<file path="config.mk">
export PLATFORM = asap7
export DESIGN_NAME = bram_loader
export DESIGN_NICKNAME = d
export VERILOG_FILES = /design/src/rtl/bram_loader_pkg.sv /design/src/rtl/bram_loader_word_assembler.sv /design/src/rtl/bram_loader.sv
export SDC_FILE = /design/constraint.sdc
export NUM_CORES = 1
export LEC_CHECK = 0
export ABC_AREA = 1
export ABC_CLOCK_PERIOD_IN_PS = 399
export BUFFER_PORTS_ARGS = -buffer_cell BUFx3_ASAP7_75t_R
export CAP_MARGIN = 10
export CELL_PAD_IN_SITES_DETAIL_PLACEMENT = 1
export CELL_PAD_IN_SITES_GLOBAL_PLACEMENT = 1
export CORE_AREA = 0.5 0.5 15.9 16.1
export CORNER = TC
export DETAILED_ROUTE_END_ITERATION = 6
export DIE_AREA = 0 0 16.4 16.6
export GPL_ROUTABILITY_DRIVEN = 1
export PLACE_DENSITY_LB_ADDON = 0.3
export SLEW_MARGIN = 5
export SYNTH_ARGS = -nofsm -noshare
export SYNTH_HDL_FRONTEND = slang
export SYNTH_SLANG_ARGS = --single-unit
</file>
<file path="constraint.sdc">
# times in ps, capacitances in fF
create_clock -name clk -period 399 [get_ports clk]
set_input_delay 79.8 -clock clk [delete_from_list [all_inputs] [get_ports clk]]
set_output_delay 79.8 -clock clk [all_outputs]
set_load 1 [all_outputs]
</file>
<file path="src/rtl/bram_loader_pkg.sv">
// rtl/bram_loader_pkg.sv - shared loader constants: frame header, target codes, FSM states
package bram_loader_pkg;

   localparam int LOADER_DATA_WIDTH = 32;

   localparam logic [7:0] HEADER_BYTE = 8'hA5;

   localparam logic [7:0] TGT_INSTR = 8'h00;
   localparam logic [7:0] TGT_DATA  = 8'h01;
   localparam logic [7:0] TGT_RUN   = 8'h02;

   typedef enum logic [2:0] {
      ST_IDLE    = 3'd0,
      ST_TARGET  = 3'd1,
      ST_CNT_LO  = 3'd2,
      ST_CNT_HI  = 3'd3,
      ST_PAYLOAD = 3'd4,
      ST_CHECK   = 3'd5,
      ST_ERROR   = 3'd6
   } loader_state_t;

endpackage

</file>
<file path="src/rtl/bram_loader_word_assembler.sv">
// rtl/bram_loader_word_assembler.sv - little-endian byte-to-word shift-in with word_valid pulse
module bram_loader_word_assembler #(
   parameter int DATA_WIDTH = 32
) (
   input  logic                  clk,
   input  logic                  rst,
   input  logic                  clear,
   input  logic                  byte_valid,
   input  logic [7:0]            byte_in,
   output logic [DATA_WIDTH-1:0] word,
   output logic                  word_valid
);

   logic [1:0]            byte_cnt;
   logic [DATA_WIDTH-9:0] shift_q;

   // The fourth byte is used straight from the input so the word is ready in the same cycle.
   assign word       = {byte_in, shift_q};
   assign word_valid = byte_valid && (byte_cnt == 2'd3);

   always_ff @(posedge clk) begin
      if (!rst || clear) begin
         byte_cnt <= 2'd0;
         shift_q  <= '0;
      end else if (byte_valid) begin
         byte_cnt <= byte_cnt + 2'd1;
         shift_q  <= {byte_in, shift_q[DATA_WIDTH-9:8]};
      end
   end

endmodule

</file>
<file path="src/rtl/bram_loader.sv">
// rtl/bram_loader.sv - host-link frame parser loading instruction/data BRAMs and releasing the core
module bram_loader
   import bram_loader_pkg::*;
#(
   parameter int DATA_WIDTH = LOADER_DATA_WIDTH,
   parameter int ADDR_WIDTH = 10,
   parameter int MAX_WORDS  = 256
) (
   input  logic                  clk,
   input  logic                  rst,
   input  logic [7:0]            rx_byte,
   input  logic                  rx_valid,
   output logic                  rx_ready,
   output logic [ADDR_WIDTH-1:0] i_w_addr,
   output logic [DATA_WIDTH-1:0] i_w_dat,
   output logic                  i_w_enb,
   output logic [ADDR_WIDTH-1:0] d_w_addr,
   output logic [DATA_WIDTH-1:0] d_w_dat,
   output logic                  d_w_enb,
   output logic                  cpu_stall,
   output logic                  load_done,
   output logic                  err,
   input  logic                  err_clr
);

   localparam int IDX_W = $clog2(MAX_WORDS);

   loader_state_t         state;
   logic [1:0]            target;
   logic [15:0]           count;
   logic [7:0]            csum;
   logic [IDX_W-1:0]      word_index;
   logic [DATA_WIDTH-1:0] word;
   logic                  word_valid;

   logic                  hs;
   logic                  asm_clear;
   logic                  asm_shift;
   logic [15:0]           count_full;
   logic [ADDR_WIDTH-1:0] word_addr;
   logic                  last_word;

   assign hs         = rx_valid && rx_ready;
   assign asm_clear  = hs && (state == ST_IDLE) && (rx_byte == HEADER_BYTE);
   assign asm_shift  = hs && (state == ST_PAYLOAD);
   assign count_full = {rx_byte, count[7:0]};
   assign word_addr  = ADDR_WIDTH'({word_index, 2'b00});
   assign last_word  = (16'(word_index) + 16'd1) == count;

   bram_loader_word_assembler #(
      .DATA_WIDTH (DATA_WIDTH)
   ) u_word_assembler (
      .clk        (clk),
      .rst        (rst),
      .clear      (asm_clear),
      .byte_valid (asm_shift),
      .byte_in    (rx_byte),
      .word       (word),
      .word_valid (word_valid)
   );

   always_ff @(posedge clk) begin
      if (!rst) begin
         state      <= ST_IDLE;
         target     <= 2'd0;
         count      <= '0;
         csum       <= '0;
         word_index <= '0;
         rx_ready   <= 1'b0;
         i_w_addr   <= '0;
         i_w_dat    <= '0;
         i_w_enb    <= 1'b0;
         d_w_addr   <= '0;
         d_w_dat    <= '0;
         d_w_enb    <= 1'b0;
         cpu_stall  <= 1'b1;
         load_done  <= 1'b0;
         err        <= 1'b0;
      end else begin
         i_w_enb  <= 1'b0;
         d_w_enb  <= 1'b0;
         // Error entries below override this; ERROR keeps the link closed until err_clr.
         rx_ready <= (state != ST_ERROR);
         case (state)
            ST_IDLE: begin
               if (hs && rx_byte == HEADER_BYTE) begin
                  state      <= ST_TARGET;
                  cpu_stall  <= 1'b1;
                  load_done  <= 1'b0;
                  count      <= '0;
                  csum       <= '0;
                  word_index <= '0;
               end
            end
            ST_TARGET: begin
               if (hs) begin
                  if (rx_byte > TGT_RUN) begin
                     state    <= ST_ERROR;
                     rx_ready <= 1'b0;
                     err      <= 1'b1;
                  end else begin
                     target <= rx_byte[1:0];
                     csum   <= rx_byte;
                     state  <= ST_CNT_LO;
                  end
               end
            end
            ST_CNT_LO: begin
               if (hs) begin
                  count[7:0] <= rx_byte;
                  csum       <= csum ^ rx_byte;
                  state      <= ST_CNT_HI;
               end
            end
            ST_CNT_HI: begin
               if (hs) begin
                  count <= count_full;
                  csum  <= csum ^ rx_byte;
                  if (count_full > 16'(MAX_WORDS) ||
                      (target == TGT_RUN[1:0] && count_full != 16'd0)) begin
                     state    <= ST_ERROR;
                     rx_ready <= 1'b0;
                     err      <= 1'b1;
                  end else if (count_full == 16'd0) begin
                     state <= ST_CHECK;
                  end else begin
                     state <= ST_PAYLOAD;
                  end
               end
            end
            ST_PAYLOAD: begin
               if (hs) begin
                  csum <= csum ^ rx_byte;
                  if (word_valid) begin
                     if (target == TGT_INSTR[1:0]) begin
                        i_w_enb  <= 1'b1;
                        i_w_addr <= word_addr;
                        i_w_dat  <= word;
                     end else begin
                        d_w_enb  <= 1'b1;
                        d_w_addr <= word_addr;
                        d_w_dat  <= word;
                     end
                     word_index <= word_index + 1'b1;
                     if (last_word) begin
                        state <= ST_CHECK;
                     end
                  end
               end
            end
            ST_CHECK: begin
               if (hs) begin
                  if (rx_byte == csum) begin
                     state <= ST_IDLE;
                     if (target == TGT_RUN[1:0]) begin
                        cpu_stall <= 1'b0;
                        load_done <= 1'b1;
                     end
                  end else begin
                     state    <= ST_ERROR;
                     rx_ready <= 1'b0;
                     err      <= 1'b1;
                  end
               end
            end
            ST_ERROR: begin
               if (err_clr) begin
                  state    <= ST_IDLE;
                  err      <= 1'b0;
                  rx_ready <= 1'b1;
               end
            end
            default: begin
               state <= ST_IDLE;
            end
         endcase
      end
   end

endmodule

</file>
; ---- Word-level counts from Yosys, hierarchy flattened
; Cells that the tools add are included.
; W data, S select, Z words.
[word_totals]
regBits = 149
in_bits = 12
output_inout_bits = 90
elab_cells = 142
[op_classes]
n_addsub = 3
n_lt_le_gt_ge = 2
eq_ne = 28
n_mux = 55
bitwise = 4
n_reduce_logical = 32
[op_table]
columns = cell, n
row1 = $mux W8, 7
row2 = $pmux W8 S3, 2
row3 = $mux W3, 12
row4 = $mux W16, 2
row5 = $pmux W8 S2, 2
row6 = $ne A2 B2 Y1 const B, 13
row7 = $mux W1, 25
row8 = $pmux W3 S7, 1
row9 = $reduce_and A4 Y1, 5
row10 = $eq A9 B16 Y1, 1
row11 = $gt A16 B9 Y1 const B, 1
row12 = $logic_not A16 Y1, 1
row13 = $reduce_bool A16 Y1, 1
row14 = $reduce_and A5 Y1, 2
row15 = $add A8 B1 Y9 const B, 1
row16 = $eq A3 B3 Y1 const B, 3
row17 = $reduce_and A9 Y1, 1
row18 = $add A8 B1 Y8 const B, 1
row19 = $eq A8 B8 Y1, 1
row20 = $eq A8 B8 Y1 const B, 1
row21 = $gt A8 B2 Y1 const B, 1
row22 = $pmux W1 S4, 2
row23 = $reduce_and A8 Y1, 1
row24 = $reduce_bool A2 Y1, 4
row25 = 18 further kinds, 33

; ---- Longest topological paths before layout
; Gate-level depths: netlist of the first run.
[depth]
ltp_word = 6
mapped_depth = 12

; ---- Hierarchy
; Synthesis of the first run repeated with hierarchy kept, for this count alone.
[hier_totals]
hier_cells = 886
hier_area_um2 = 109.773
[modules_own_cells]
columns = module, n_inst, cells_per_inst, area_per_inst_um2, seq_area_each_um2
row1 = bram_loader, 1, 738, 91.781, 35.867
row2 = bram_loader_word_assembler, 1, 148, 17.992, 7.582

; ---- Least setup slack after synthesis of the first run
; No wires, ideal clock.
[synth_path]
kind = input -> register
start = in rx_byte[1]
end = reg word_index[1]
setup_time_ps = 20.2
arrival_time_ps = 291.7
path_slack_ps = 87.1
cell_stages = 9
path_cell_list = BUFx2 > OR5x1 > NOR2x2 > NAND2x2 > NAND2x2 > INVx2 > BUFx6f > AO21x1 > NOR2x2
[synth_via]
elab_chain_cells = 4
[synth_rtl]
columns = element, line
row1 = start: declaration, bram_loader.sv:11  ; input logic [7:0] rx_byte,
row2 = $eq A8 B8 Y1, bram_loader.sv:86  ; if (hs && rx_byte == HEADER_BYTE) begin
row3 = $logic_and A1 B1 Y1, bram_loader.sv:86
row4 = $ne A2 B1 Y1 (no source line), n/a
row5 = $reduce_and A4 Y1 (no source line), n/a
row6 = end signal: assignment, bram_loader.sv:144  ; word_index <= word_index + 1'b1;
row7 = end: declaration, bram_loader.sv:32  ; logic [IDX_W-1:0] word_index;
; No other way between the ends.
; A chain may end at the register's enable or synchronous reset.

; ---- Final worst setup path of the first run
[layout_path]
start = reg state[2]
end = reg i_w_dat[16]
[layout_via]
elab_chain_cells = 4
[layout_rtl]
columns = element, line
row1 = start: declaration, bram_loader.sv:28  ; loader_state_t state;
row2 = start signal: assignment, bram_loader.sv:64  ; state <= ST_IDLE;
row3 = start signal: assignment, bram_loader.sv:87  ; state <= ST_TARGET;
row4 = start signal: assignment, bram_loader.sv:98  ; state <= ST_ERROR;
row5 = $eq A3 B3 Y1 *, "bram_loader.sv:45, bram_loader.sv:84"
row6 = $logic_and A1 B1 Y1, bram_loader.sv:45  ; assign asm_shift = hs && (state == ST_PAYLOAD);
row7 = $logic_and A1 B1 Y1, bram_loader_word_assembler.sv:19  ; assign word_valid = byte_valid && (byte_cnt == 2'd3);
row8 = $reduce_and A4 Y1 (no source line) *, n/a
row9 = end signal: assignment, bram_loader.sv:138  ; i_w_dat <= word;
row10 = end: declaration, bram_loader.sv:15  ; output logic [DATA_WIDTH-1:0] i_w_dat,
; Mark *: on every way between the ends. The rest lies on a longest branch, timed or not.

==> results.py, run 1 <==
metrics = {
    "yosys": {
        "syn_area_sq_um": 108,
        "syn_area_per_cell_sq_um": 0.126,
        "synth_cell_types": 33,
        "yosys_warnings": 1,
        "synth_area_leaders": "DFFHQNx1 40%, OA211x2 9.5%, NAND2x1 9.0%, INVx1 5.4%, NOR2x1 5.4%",
        "yosysTopAreaCellShare": 0.404,
        "ys_ff_latch": 149,
        "seq_area_frac_synth": 0.404,
        "synth_top_area_cell": "DFFHQNx1",
        "syn_inst": 856,
    },
    "die": {
        "fp.dieW_um": 16.4,
        "initial_core_util": 0.456,
        "dieHeight_um": 16.6,
        "io_pins": 102,
        "core_area_sq_um": 236,
        "fp-row-count": 57,
        "die_area_sq_um": 272,
    },
    "clocking": {
        "cts.path.max_buffers": 2,
        "ctsHoldBuffers": 0,
        "clock-sinks": 149,
        "clkTransAtPathRegs_ps": 17,
        "cts_root_buffer": "BUFx4",
        "clock_latency_ps": 85,
        "postCtsSetupBuffers": 0,
        "tritoncts": "done",
        "cts_resized": 0,
        "cts_buffers": 17,
        "h-tree-depth": 4,
    },
    "worst_setup_path": {
        "crit_fanout": 81,
        "crit_path_start_kind": "register",
        "arrival_ps": 423,
        "critPathCaptureType": "register",
        "cp_data_required_time_ps": 475,
        "crit_type": "reg -> reg",
    },
    "detailed_routing": {
        "wl_m3_mm": 1.07,
        "post_drt_wl_per_cell_um": 2.04,
        "drt-vias-per-instance": 6.89,
        "m2Wirelength_um": 906,
        "drt_iter0_markers": 161,
        "vias": 7271,
        "first_pass_iters": 4,
        "wl_mm": 2.15,
        "route.m4.wl_um": 135,
        "ant_nets": 0,
        "drc": 0,
    },
    "place": {
        "numPortBuffers": 97,
        "hpwl_mm": 1.54,
        "gp_congestion": 0.512,
    },
    "cells_and_area": {
        "antenna_cells": 0,
        "register_area_sq_um": 43.4,
        "area_growth_pct": 12.8,
        "fillerInstances": 1647,
        "fin_nets": 940,
        "multi_input_area_sq_um": 52.2,
        "drive_above_1_share": 0.334,
    },
    "pwr": {
        "p_total_mw": 1.08,
        "p_int_uw": 757,
        "comb_power_share": 0.172,
        "p_leak_nw": 129,
        "vdd_drop_max_uv": 2630,
        "power.switching_uw": 324,
        "swShare": 0.299,
        "seqPwrFrac": 0.436,
        "power_density_mw_per_mm2": 8910,
        "p_clk_frac": 0.392,
    },
    "timing": {
        "hold_ws_ps": 23.6,
        "clock_skew_ps": 5.83,
        "period_needed_ps": 347,
        "relSlewSlack": 0.433,
        "rsz0062_at_grt": "false",
        "slew_viol_final": 0,
        "post-route-period-util": 0.870,
        "tightest_slew_ps": 181,
        "fmax_ghz": 2.88,
        "finalHoldViolCount": 0,
        "setup_tns_ps": 0,
        "setup_viol": 0,
    },
    "global_routing": {
        "grt_pass1_wl_mm": 3.35,
        "grt_pass1_vias": 6711,
        "grt_max_degree": 106,
        "track_usage": 0.0967,
        "grt_overflow_total": 0,
    },
    "flow_run": {
        "drv_cap": 0,
    },
    "worst_hold_path": {
        "min-delay-path-class": "in -> reg",
    },
    "run_status": {
        "status": "finished, final reports clean",
    },
}
synthesized netlist by cell type:
| cell type | n |
|---|---|
| INVx4 | 1 |
| OA22x2 | 1 |
| OR5x1 | 1 |
| OA21x2 | 31 |
| BUFx2 | 36 |
| XNOR2x2 | 1 |
| AOI21x1 | 36 |
| BUFx6f | 8 |
| DFFHQNx1 | 149 |
| AND4x1 | 5 |
| NAND2x2 | 4 |
| NOR2x1 | 66 |
| OR3x1 | 10 |
| AND3x1 | 44 |
| AO21x1 | 20 |
| OR4x1 | 1 |
| AOI211x1 | 4 |
| INVx1 | 134 |
| NOR2x2 | 6 |
| XOR2x1 | 2 |
| XOR2x2 | 14 |
| OAI21x1 | 23 |
| AOI22x1 | 8 |
| BUFx4f | 5 |
| TIELOx1 | 1 |
| AND2x2 | 12 |
| NAND2x1 | 111 |
| NAND3x1 | 8 |
| OA211x2 | 88 |
| BUFx3 | 11 |
| NOR3x1 | 1 |
| INVx2 | 11 |
| AND2x4 | 3 |
worst paths after layout:
path	from	end	slack, ps	cells after the start
min reg2reg	err	err	54	1
max reg2reg	state[2]	i_w_dat[16]	52	8
min	err_clr	err	24	4
max	state[2]	i_w_dat[16]	52	8
state kept, by name (all words and copies together) (netlist names), 3 cells and up:
signal	cells
d_w_dat	32
i_w_dat	32
u_word_assembler.shift_q	24
count	16
csum	8
d_w_addr	8
i_w_addr	8
word_index	8
state	3
cells in the final DEF (no fill, tap or decap), types with 8 or more instances in the layout:
| master | n |
|---|---|
| DFFHQNx1 | 149 |
| AND3x1 | 44 |
| BUFx10 | 18 |
| NAND2x1 | 111 |
| AND2x2 | 12 |
| OAI21x1 | 23 |
| NAND3x1 | 8 |
| OR3x1 | 10 |
| INVx1 | 134 |
| BUFx3 | 105 |
| NOR2x1 | 66 |
| AOI22x1 | 8 |
| AOI21x1 | 36 |
| INVx2 | 11 |
| XOR2x2 | 14 |
| OA21x2 | 31 |
| OA211x2 | 88 |
| AO21x1 | 20 |
power groups by stage:
stage	registers (mW)	logic, mW	clock network, mW
after global routing	0.471	0.195	0.441
after floorplan	0.483	0.172	0
after global placement	0.486	0.185	0
after detailed placement	0.487	0.186	0
final	0.472	0.186	0.424
after CTS	0.472	0.187	0.427
final cells by class:
cell class              instances  area share
repair buffers                110      0.0822
multi-input cells             500       0.430
clock inverters                11      0.0121
tie cells                       4     0.00144
well taps                     114      0.0274
flip-flops and latches        149       0.358
clock buffers                  21      0.0346
inverters                     146      0.0543
worst max-delay path, cell delays in order, from the launching register on:
cell,delay (ps)
DFFHQNx1,74
INVx2,28
AND3x1,41
AND3x1,39
INVx2,17
NOR2x2,12
BUFx10,37
NAND2x1,16
OA211x2,39
per-layer routing:
layer,global-route usage,share of wire
M7,0,0
M6,0,0
M5,0.0208,0.019
M4,0.0232,0.063
M3,0.194,0.50
M2,0.233,0.42
stage by stage:
stage                     utilization  instances  cell area (sq um)  worst slack (ps)
final                           0.514       1055                121              52.0
after global routing            0.514       1055                121              36.7
after CTS                       0.514       1055                121              65.5
after detailed placement        0.490       1023                116              53.1
after global placement          0.490       1023                116              58.7
after floorplan                     -        859                108              87.1
cell families (layout without fill, tap and decap cells):
logic type / count (synthesis) / after routing / synth area share
other cells: 1 / 4 / 0.000407
compound gates: 211 / 211 / 0.224
simple gates: 272 / 272 / 0.235
flops: 149 / 149 / 0.404
buf+inv: 206 / 288 / 0.111
xor+xnor: 17 / 17 / 0.0256
Note: power is estimated with default switching activity, not from simulation.
==> run 2: changes to the inputs <==
--- a/config.mk
+++ b/config.mk
@@ -5,18 +5,18 @@
 export SDC_FILE = /design/constraint.sdc
 export NUM_CORES = 1
 export LEC_CHECK = 0
-export ABC_AREA = 1
 export ABC_CLOCK_PERIOD_IN_PS = 399
 export BUFFER_PORTS_ARGS = -buffer_cell BUFx3_ASAP7_75t_R
 export CAP_MARGIN = 10
 export CELL_PAD_IN_SITES_DETAIL_PLACEMENT = 1
 export CELL_PAD_IN_SITES_GLOBAL_PLACEMENT = 1
-export CORE_AREA = 0.5 0.5 15.9 16.1
+export CORE_AREA = 0.5 0.5 15.5 15.7
 export CORNER = TC
 export DETAILED_ROUTE_END_ITERATION = 6
-export DIE_AREA = 0 0 16.4 16.6
+export DIE_AREA = 0 0 16 16.2
 export GPL_ROUTABILITY_DRIVEN = 1
 export PLACE_DENSITY_LB_ADDON = 0.3
+export SKIP_CTS_REPAIR_TIMING = 1
 export SLEW_MARGIN = 5
 export SYNTH_ARGS = -nofsm -noshare
 export SYNTH_HDL_FRONTEND = slang
==> run 2 against run 1 <==
  * Via count fell by 2.7%
  * Register-to-register slack worse by 9 ps
  * Sequential power grew 4.2%
  * Synthesized area down 5.1%
  * Synthesized cell count is 6.0% lower
  * Utilization down 0.25 points
  * Global-route usage increased by 0.53 points
  * Critical path depth down 1
  * Combinational power down 17%
  * Wire length unchanged
  * First-iteration DRC count down 21%
==> results.py, run 2 <==
metrics = {
    "timing": {
        "period_needed_ps": 356,
        "rsz0062_at_grt": "false",
        "slew_viol_final": 0,
        "relSlewSlack": 0.304,
        "clock_skew_ps": 5.61,
        "setup_viol": 0,
        "fmax_ghz": 2.81,
        "setup_tns_ps": 0,
        "tightest_slew_ps": 223,
        "post-route-period-util": 0.892,
        "finalHoldViolCount": 0,
    },
    "detailed_routing": {
        "post_drt_wl_per_cell_um": 2.15,
        "drc": 0,
        "vias": 7076,
        "ant_nets": 0,
        "wl_mm": 2.15,
        "drt_iter0_markers": 127,
        "drt-vias-per-instance": 7.09,
        "first_pass_iters": 3,
    },
    "worst_hold_path": {
        "min-delay-path-class": "in -> reg",
        "hold_path_end": "err",
        "whs_path_depth": 2,
        "hold_start": "rst",
    },
    "clocking": {
        "cts.path.max_buffers": 2,
        "clock-sinks": 149,
        "h-tree-depth": 4,
        "cts_root_buffer": "BUFx4",
        "clkTransAtPathRegs_ps": 17,
        "clock_latency_ps": 84,
        "cts_buffers": 17,
        "tritoncts": "done",
    },
    "worst_setup_path": {
        "critPathCaptureType": "register",
        "cp_data_required_time_ps": 469,
        "r2r_cells": 7,
        "worstReg2RegStart": "state[1]",
        "crit_fanout": 21,
        "reg2reg_slack_ps": 43,
        "crit_type": "reg -> reg",
        "crit_path_start_kind": "register",
        "arrival_ps": 426,
        "timing.rr.end": "csum[4]",
    },
    "pwr": {
        "power_density_mw_per_mm2": 9340,
        "vdd_drop_max_uv": 2800,
        "p_leak_nw": 127,
    },
    "die": {
        "fp-row-count": 56,
        "core_area_sq_um": 226,
        "initial_core_util": 0.451,
        "fp.dieW_um": 16,
        "dieHeight_um": 16.2,
        "io_pins": 102,
        "die_area_sq_um": 259,
    },
    "global_routing": {
        "grt_overflow_total": 0,
        "track_usage": 0.102,
        "grt_max_degree": 101,
        "grt_pass1_vias": 6809,
        "grt_pass1_wl_mm": 3.43,
    },
    "yosys": {
        "syn_area_per_cell_sq_um": 0.127,
        "async_reset_ff_frac": 0,
        "seq_area_frac_synth": 0.426,
        "synth_most_common_cell": "DFFHQNx1",
        "syn_area_sq_um": 102,
        "yosysTopAreaCellShare": 0.426,
        "synth_top_area_cell": "DFFHQNx1",
        "syn_inst": 805,
        "synth_flop_cell": "DFFHQNx1",
        "synth_cell_types": 35,
        "synth_area_leaders": "DFFHQNx1 43%, OA211x2 13%, NAND2x1 9.4%, INVx1 5.3%, OA21x2 3.7%",
        "ys_ff_latch": 149,
        "yosys_warnings": 1,
        "synthTopCellsByCount": "149 x DFFHQNx1, 124 x INVx1, 110 x NAND2x1, 110 x OA211x2, 49 x BUFx2",
    },
    "cells_and_area": {
        "utilization": 0.512,
        "drive_above_1_share": 0.389,
        "fin_nets": 886,
        "layout_commonest_cell": "DFFHQNx1",
        "top_regs": "d_w_dat x32, i_w_dat x32, u_word_assembler.shift_q x24",
        "final_cell_mix": "149 x DFFHQNx1, 124 x INVx1, 112 x BUFx3, 110 x NAND2x1, 110 x OA211x2",
        "area_growth_pct": 13.3,
        "antenna_cells": 0,
    },
    "run_status": {
        "status": "finished, final reports clean",
    },
    "place": {
        "numPortBuffers": 97,
        "hpwl_mm": 1.54,
        "gp_congestion": 0.531,
    },
    "flow_run": {
        "drv_cap": 0,
    },
}
run 2: how the worst max path moves through the flow:
| stage | from | end | slack (ps) | cells past startpoint |
|---|---|---|---|---|
| after detailed placement | rx_valid | i_w_dat[24] | 26 | 8 |
| final | state[1] | csum[4] | 43 | 7 |
| after global routing | state[1] | csum[4] | 37 | 7 |
| after global placement | rx_valid | i_w_dat[24] | 31 | 8 |
| after CTS | state[1] | csum[4] | 52 | 7 |
| after floorplan | rx_byte[6] | csum[1] | 48 | 9 |
run 2: layout make-up:
| type | count | area (sq um) |
|---|---|---|
| inverters | 125 | 5.50 |
| clock buffers | 27 | 5.13 |
| fillers | 1515 | 110 |
| flip-flops and latches | 149 | 43.4 |
| well taps | 112 | 3.27 |
| tie cells | 4 | 0.175 |
| multi-input cells | 459 | 47.1 |
| repair buffers | 118 | 10.7 |
| clock inverters | 4 | 0.335 |
run 2: per-stage QoR:
stage                     hold WS [ps]  instances  instance area, sq um  setup slack (ps)  power (mW)
final                             32.8        998                   116              43.1        1.08
after global routing              29.5        998                   116              36.6        1.10
after CTS                         31.2        998                   116              52.1        1.08
after detailed placement          76.0        967                   110              25.9       0.659
after global placement            74.5        967                   110              30.8       0.655
after floorplan                   70.1        808                   102              48.0       0.642
run 2: where the power goes:
| group | leakage, nW | switching [mW] | total [mW] | internal [mW] |
|---|---|---|---|---|
| clock | 7.90 | 0.170 | 0.435 | 0.265 |
| combinational | 86.2 | 0.0868 | 0.154 | 0.0667 |
| sequential | 32.6 | 0.0181 | 0.492 | 0.473 |
| total | 127 | 0.275 | 1.08 | 0.805 |
run 2: worst max-delay path: stages, from the launching register on:
cell	delay, ps
DFFHQNx1	55
BUFx3	40
NAND2x1	55
NOR2x1	51
NAND2x1	27
AND3x4	46
AND4x1	37
OA21x2	23
run 2: logic make-up (layout without fill, tap and decap cells):
family | after synthesis | count (layout) | share of synthesized area
other | 1 | 4 | 0.000428
XOR/XNOR | 18 | 18 | 0.0283
AND/OR/NAND/NOR | 239 | 239 | 0.213
flip-flops | 149 | 149 | 0.426
AO/OA/AOI/OAI | 200 | 200 | 0.218
buffers and inverters | 196 | 274 | 0.113
adder cells (fa/ha/maj) | 2 | 2 | 0.00257
run 2: metal layers:
layer / track usage / wire length, um / vias up
M1: - / - / 2787
M2: 0.241 / 918 / 3936
M3: 0.202 / 1050 / 301
M4: 0.0302 / 143 / 52
M5: 0.0240 / 41 / 0
M6: 0 / 0 / 0
M7: 0 / 0 / -
==> run 3: changes to the inputs <==
==> config.mk (replaced) <==
export PLATFORM = asap7
export DESIGN_NAME = bram_loader
export DESIGN_NICKNAME = d
export VERILOG_FILES = /design/src/rtl/bram_loader_pkg.sv /design/src/rtl/bram_loader_word_assembler.sv /design/src/rtl/bram_loader.sv
export SDC_FILE = /design/constraint.sdc
export NUM_CORES = 1
export LEC_CHECK = 0
export ABC_CLOCK_PERIOD_IN_PS = 453
export BUFFER_PORTS_ARGS = -buffer_cell BUFx2_ASAP7_75t_R
export CAP_MARGIN = 10
export CELL_PAD_IN_SITES_DETAIL_PLACEMENT = 1
export CELL_PAD_IN_SITES_GLOBAL_PLACEMENT = 1
export CORE_AREA = 0.5 0.5 14.9 15.1
export CORNER = TC
export DETAILED_ROUTE_END_ITERATION = 6
export DIE_AREA = 0 0 15.4 15.6
export GPL_ROUTABILITY_DRIVEN = 1
export PLACE_DENSITY_LB_ADDON = 0.3
export SKIP_CTS_REPAIR_TIMING = 1
export SYNTH_ARGS = -nofsm -noshare
export SYNTH_HDL_FRONTEND = slang
export SYNTH_SLANG_ARGS = --single-unit
==> constraint.sdc (replaced) <==
# times in ps, capacitances in fF
create_clock -name clk -period 453 [get_ports clk]
set_input_delay 90.6 -clock clk [delete_from_list [all_inputs] [get_ports clk]]
set_output_delay 90.6 -clock clk [all_outputs]
set_load 1 [all_outputs]
==> run 3 against run 2 <==
  * Via count is 0.33% lower
  * Critical path type unchanged
  * Utilization is 4.4 points higher
  * Cell count is 1.6% lower
  * Highest routed layer unchanged
  * Critical endpoint is now i_w_dat[13]
==> results.py, run 3 (synthesis results as in run 2) <==
metrics = {
    "cells_and_area": {
        "layout_commonest_cell": "DFFHQNx1",
        "antenna_cells": 0,
        "drive_above_1_share": 0.382,
        "fin_nets": 876,
        "final_cell_mix": "149 x DFFHQNx1, 124 x INVx1, 110 x NAND2x1, 110 x OA211x2, 98 x BUFx2",
        "top_regs": "d_w_dat x32, i_w_dat x32, u_word_assembler.shift_q x24",
        "area_growth_pct": 11.4,
    },
    "place": {
        "dpl_worst_slack_ps": 62.9,
        "hpwl_mm": 1.47,
        "numPortBuffers": 97,
        "gp_congestion": 0.566,
    },
    "worst_setup_path": {
        "arrival_ps": 451,
        "cp_num_buf_inv": 2,
        "reg2reg_slack_ps": 72,
        "crit_fanout": 39,
        "cp_slowest_cell": "DFFHQNx1",
        "cpPeakStageDelay_ps": 90,
        "crit_path_start_kind": "register",
        "cp_data_required_time_ps": 523,
        "path_cells": "INVx3 > OR5x1 > OR3x2 > OR3x2 > BUFx6f > NAND2x1 > OA211x2",
        "crit_type": "reg -> reg",
        "critPathTopFamily": "simple AND/OR/NAND/NOR gates",
        "critPathCaptureType": "register",
        "cp_common_cell": "OR3x2",
    },
    "clocking": {
        "clock_latency_ps": 85,
        "tritoncts": "done",
        "cts_buffers": 17,
        "clock-sinks": 149,
        "clkTransAtPathRegs_ps": 18,
        "cts.path.max_buffers": 2,
        "h-tree-depth": 4,
        "cts_root_buffer": "BUFx4",
    },
    "worst_hold_path": {
        "min-delay-path-class": "in -> reg",
    },
    "global_routing": {
        "grt_max_degree": 118,
        "track_usage": 0.109,
        "grt_pass1_wl_mm": 3.44,
        "busiest_layer": "M2",
        "grt_overflow_total": 0,
        "gr-usage-m4": 0.0292,
        "grt_pass1_vias": 6820,
        "grt.m2_usage": 0.253,
        "grt_util_m3": 0.223,
    },
    "die": {
        "die_area_sq_um": 240,
        "fp-row-count": 53,
        "initial_core_util": 0.499,
        "core_area_sq_um": 205,
        "dieHeight_um": 15.6,
        "fp.dieW_um": 15.4,
        "io_pins": 102,
    },
    "detailed_routing": {
        "wl_mm": 2.15,
        "vias": 7053,
        "first_pass_iters": 4,
        "post_drt_wl_per_cell_um": 2.18,
        "ant_nets": 0,
        "drt_iter0_markers": 157,
        "drc": 0,
        "drt-vias-per-instance": 7.18,
    },
    "timing": {
        "setup_viol": 0,
        "clock_skew_ps": 5.64,
        "timing.final.ws_setup_ps": 71.7,
        "post-route-period-util": 0.842,
        "relSlewSlack": 0.403,
        "slew_viol_final": 0,
        "period_needed_ps": 381,
        "finalHoldViolCount": 0,
        "tightest_slew_ps": 191,
        "fmax_ghz": 2.62,
        "setup_tns_ps": 0,
        "rsz0062_at_grt": "false",
    },
    "pwr": {
        "p_leak_nw": 118,
        "vdd_drop_max_uv": 2510,
        "power_density_mw_per_mm2": 8430,
    },
    "run_status": {
        "status": "finished, final reports clean",
    },
    "flow_run": {
        "drv_cap": 0,
    },
}
run 3: cell type report:
class,count,area [sq um]
Clock buffer,22,4.64
Clock inverter,9,1.57
Fill cell,1446,91.0
Inverter,125,5.50
Multi-Input combinational cell,459,47.1
Sequential cell,149,43.4
Tap cell,106,3.09
Tie cell,4,0.175
Timing Repair Buffer,108,8.21
run 3: routing by layer:
metal,wire length [um],part of all wire
M6,0,0
M5,38,0.018
M7,0,0
M2,877,0.41
M4,144,0.067
M3,1090,0.51
run 3: per-stage QoR:
step	utilization	hold WS, ps	std cells	total power, mW	cell area [sq um]
2_1_floorplan	-	70.1	808	0.565	102
3_3_place_gp	0.525	74.4	951	0.573	108
3_5_place_dp	0.525	75.5	951	0.577	108
4_1_cts	0.555	51.4	982	0.961	114
5_1_grt	0.555	49.7	982	0.980	114
6_report	0.555	54.3	982	0.959	114
run 3: power by group:
| group | switching, mW | internal (mW) | total (mW) |
|---|---|---|---|
| registers | 0.0187 | 0.416 | 0.435 |
| clock network | 0.168 | 0.226 | 0.394 |
| logic | 0.0736 | 0.0564 | 0.130 |
| total | 0.260 | 0.699 | 0.959 |
run 3: worst paths after layout:
check,from,end,depth (start not counted)
max reg2reg,state[0],i_w_dat[13],7
max,state[0],i_w_dat[13],7
min,rx_byte[3],u_word_assembler.shift_q[19],2
min reg2reg,d_w_addr[6],d_w_addr[6],2
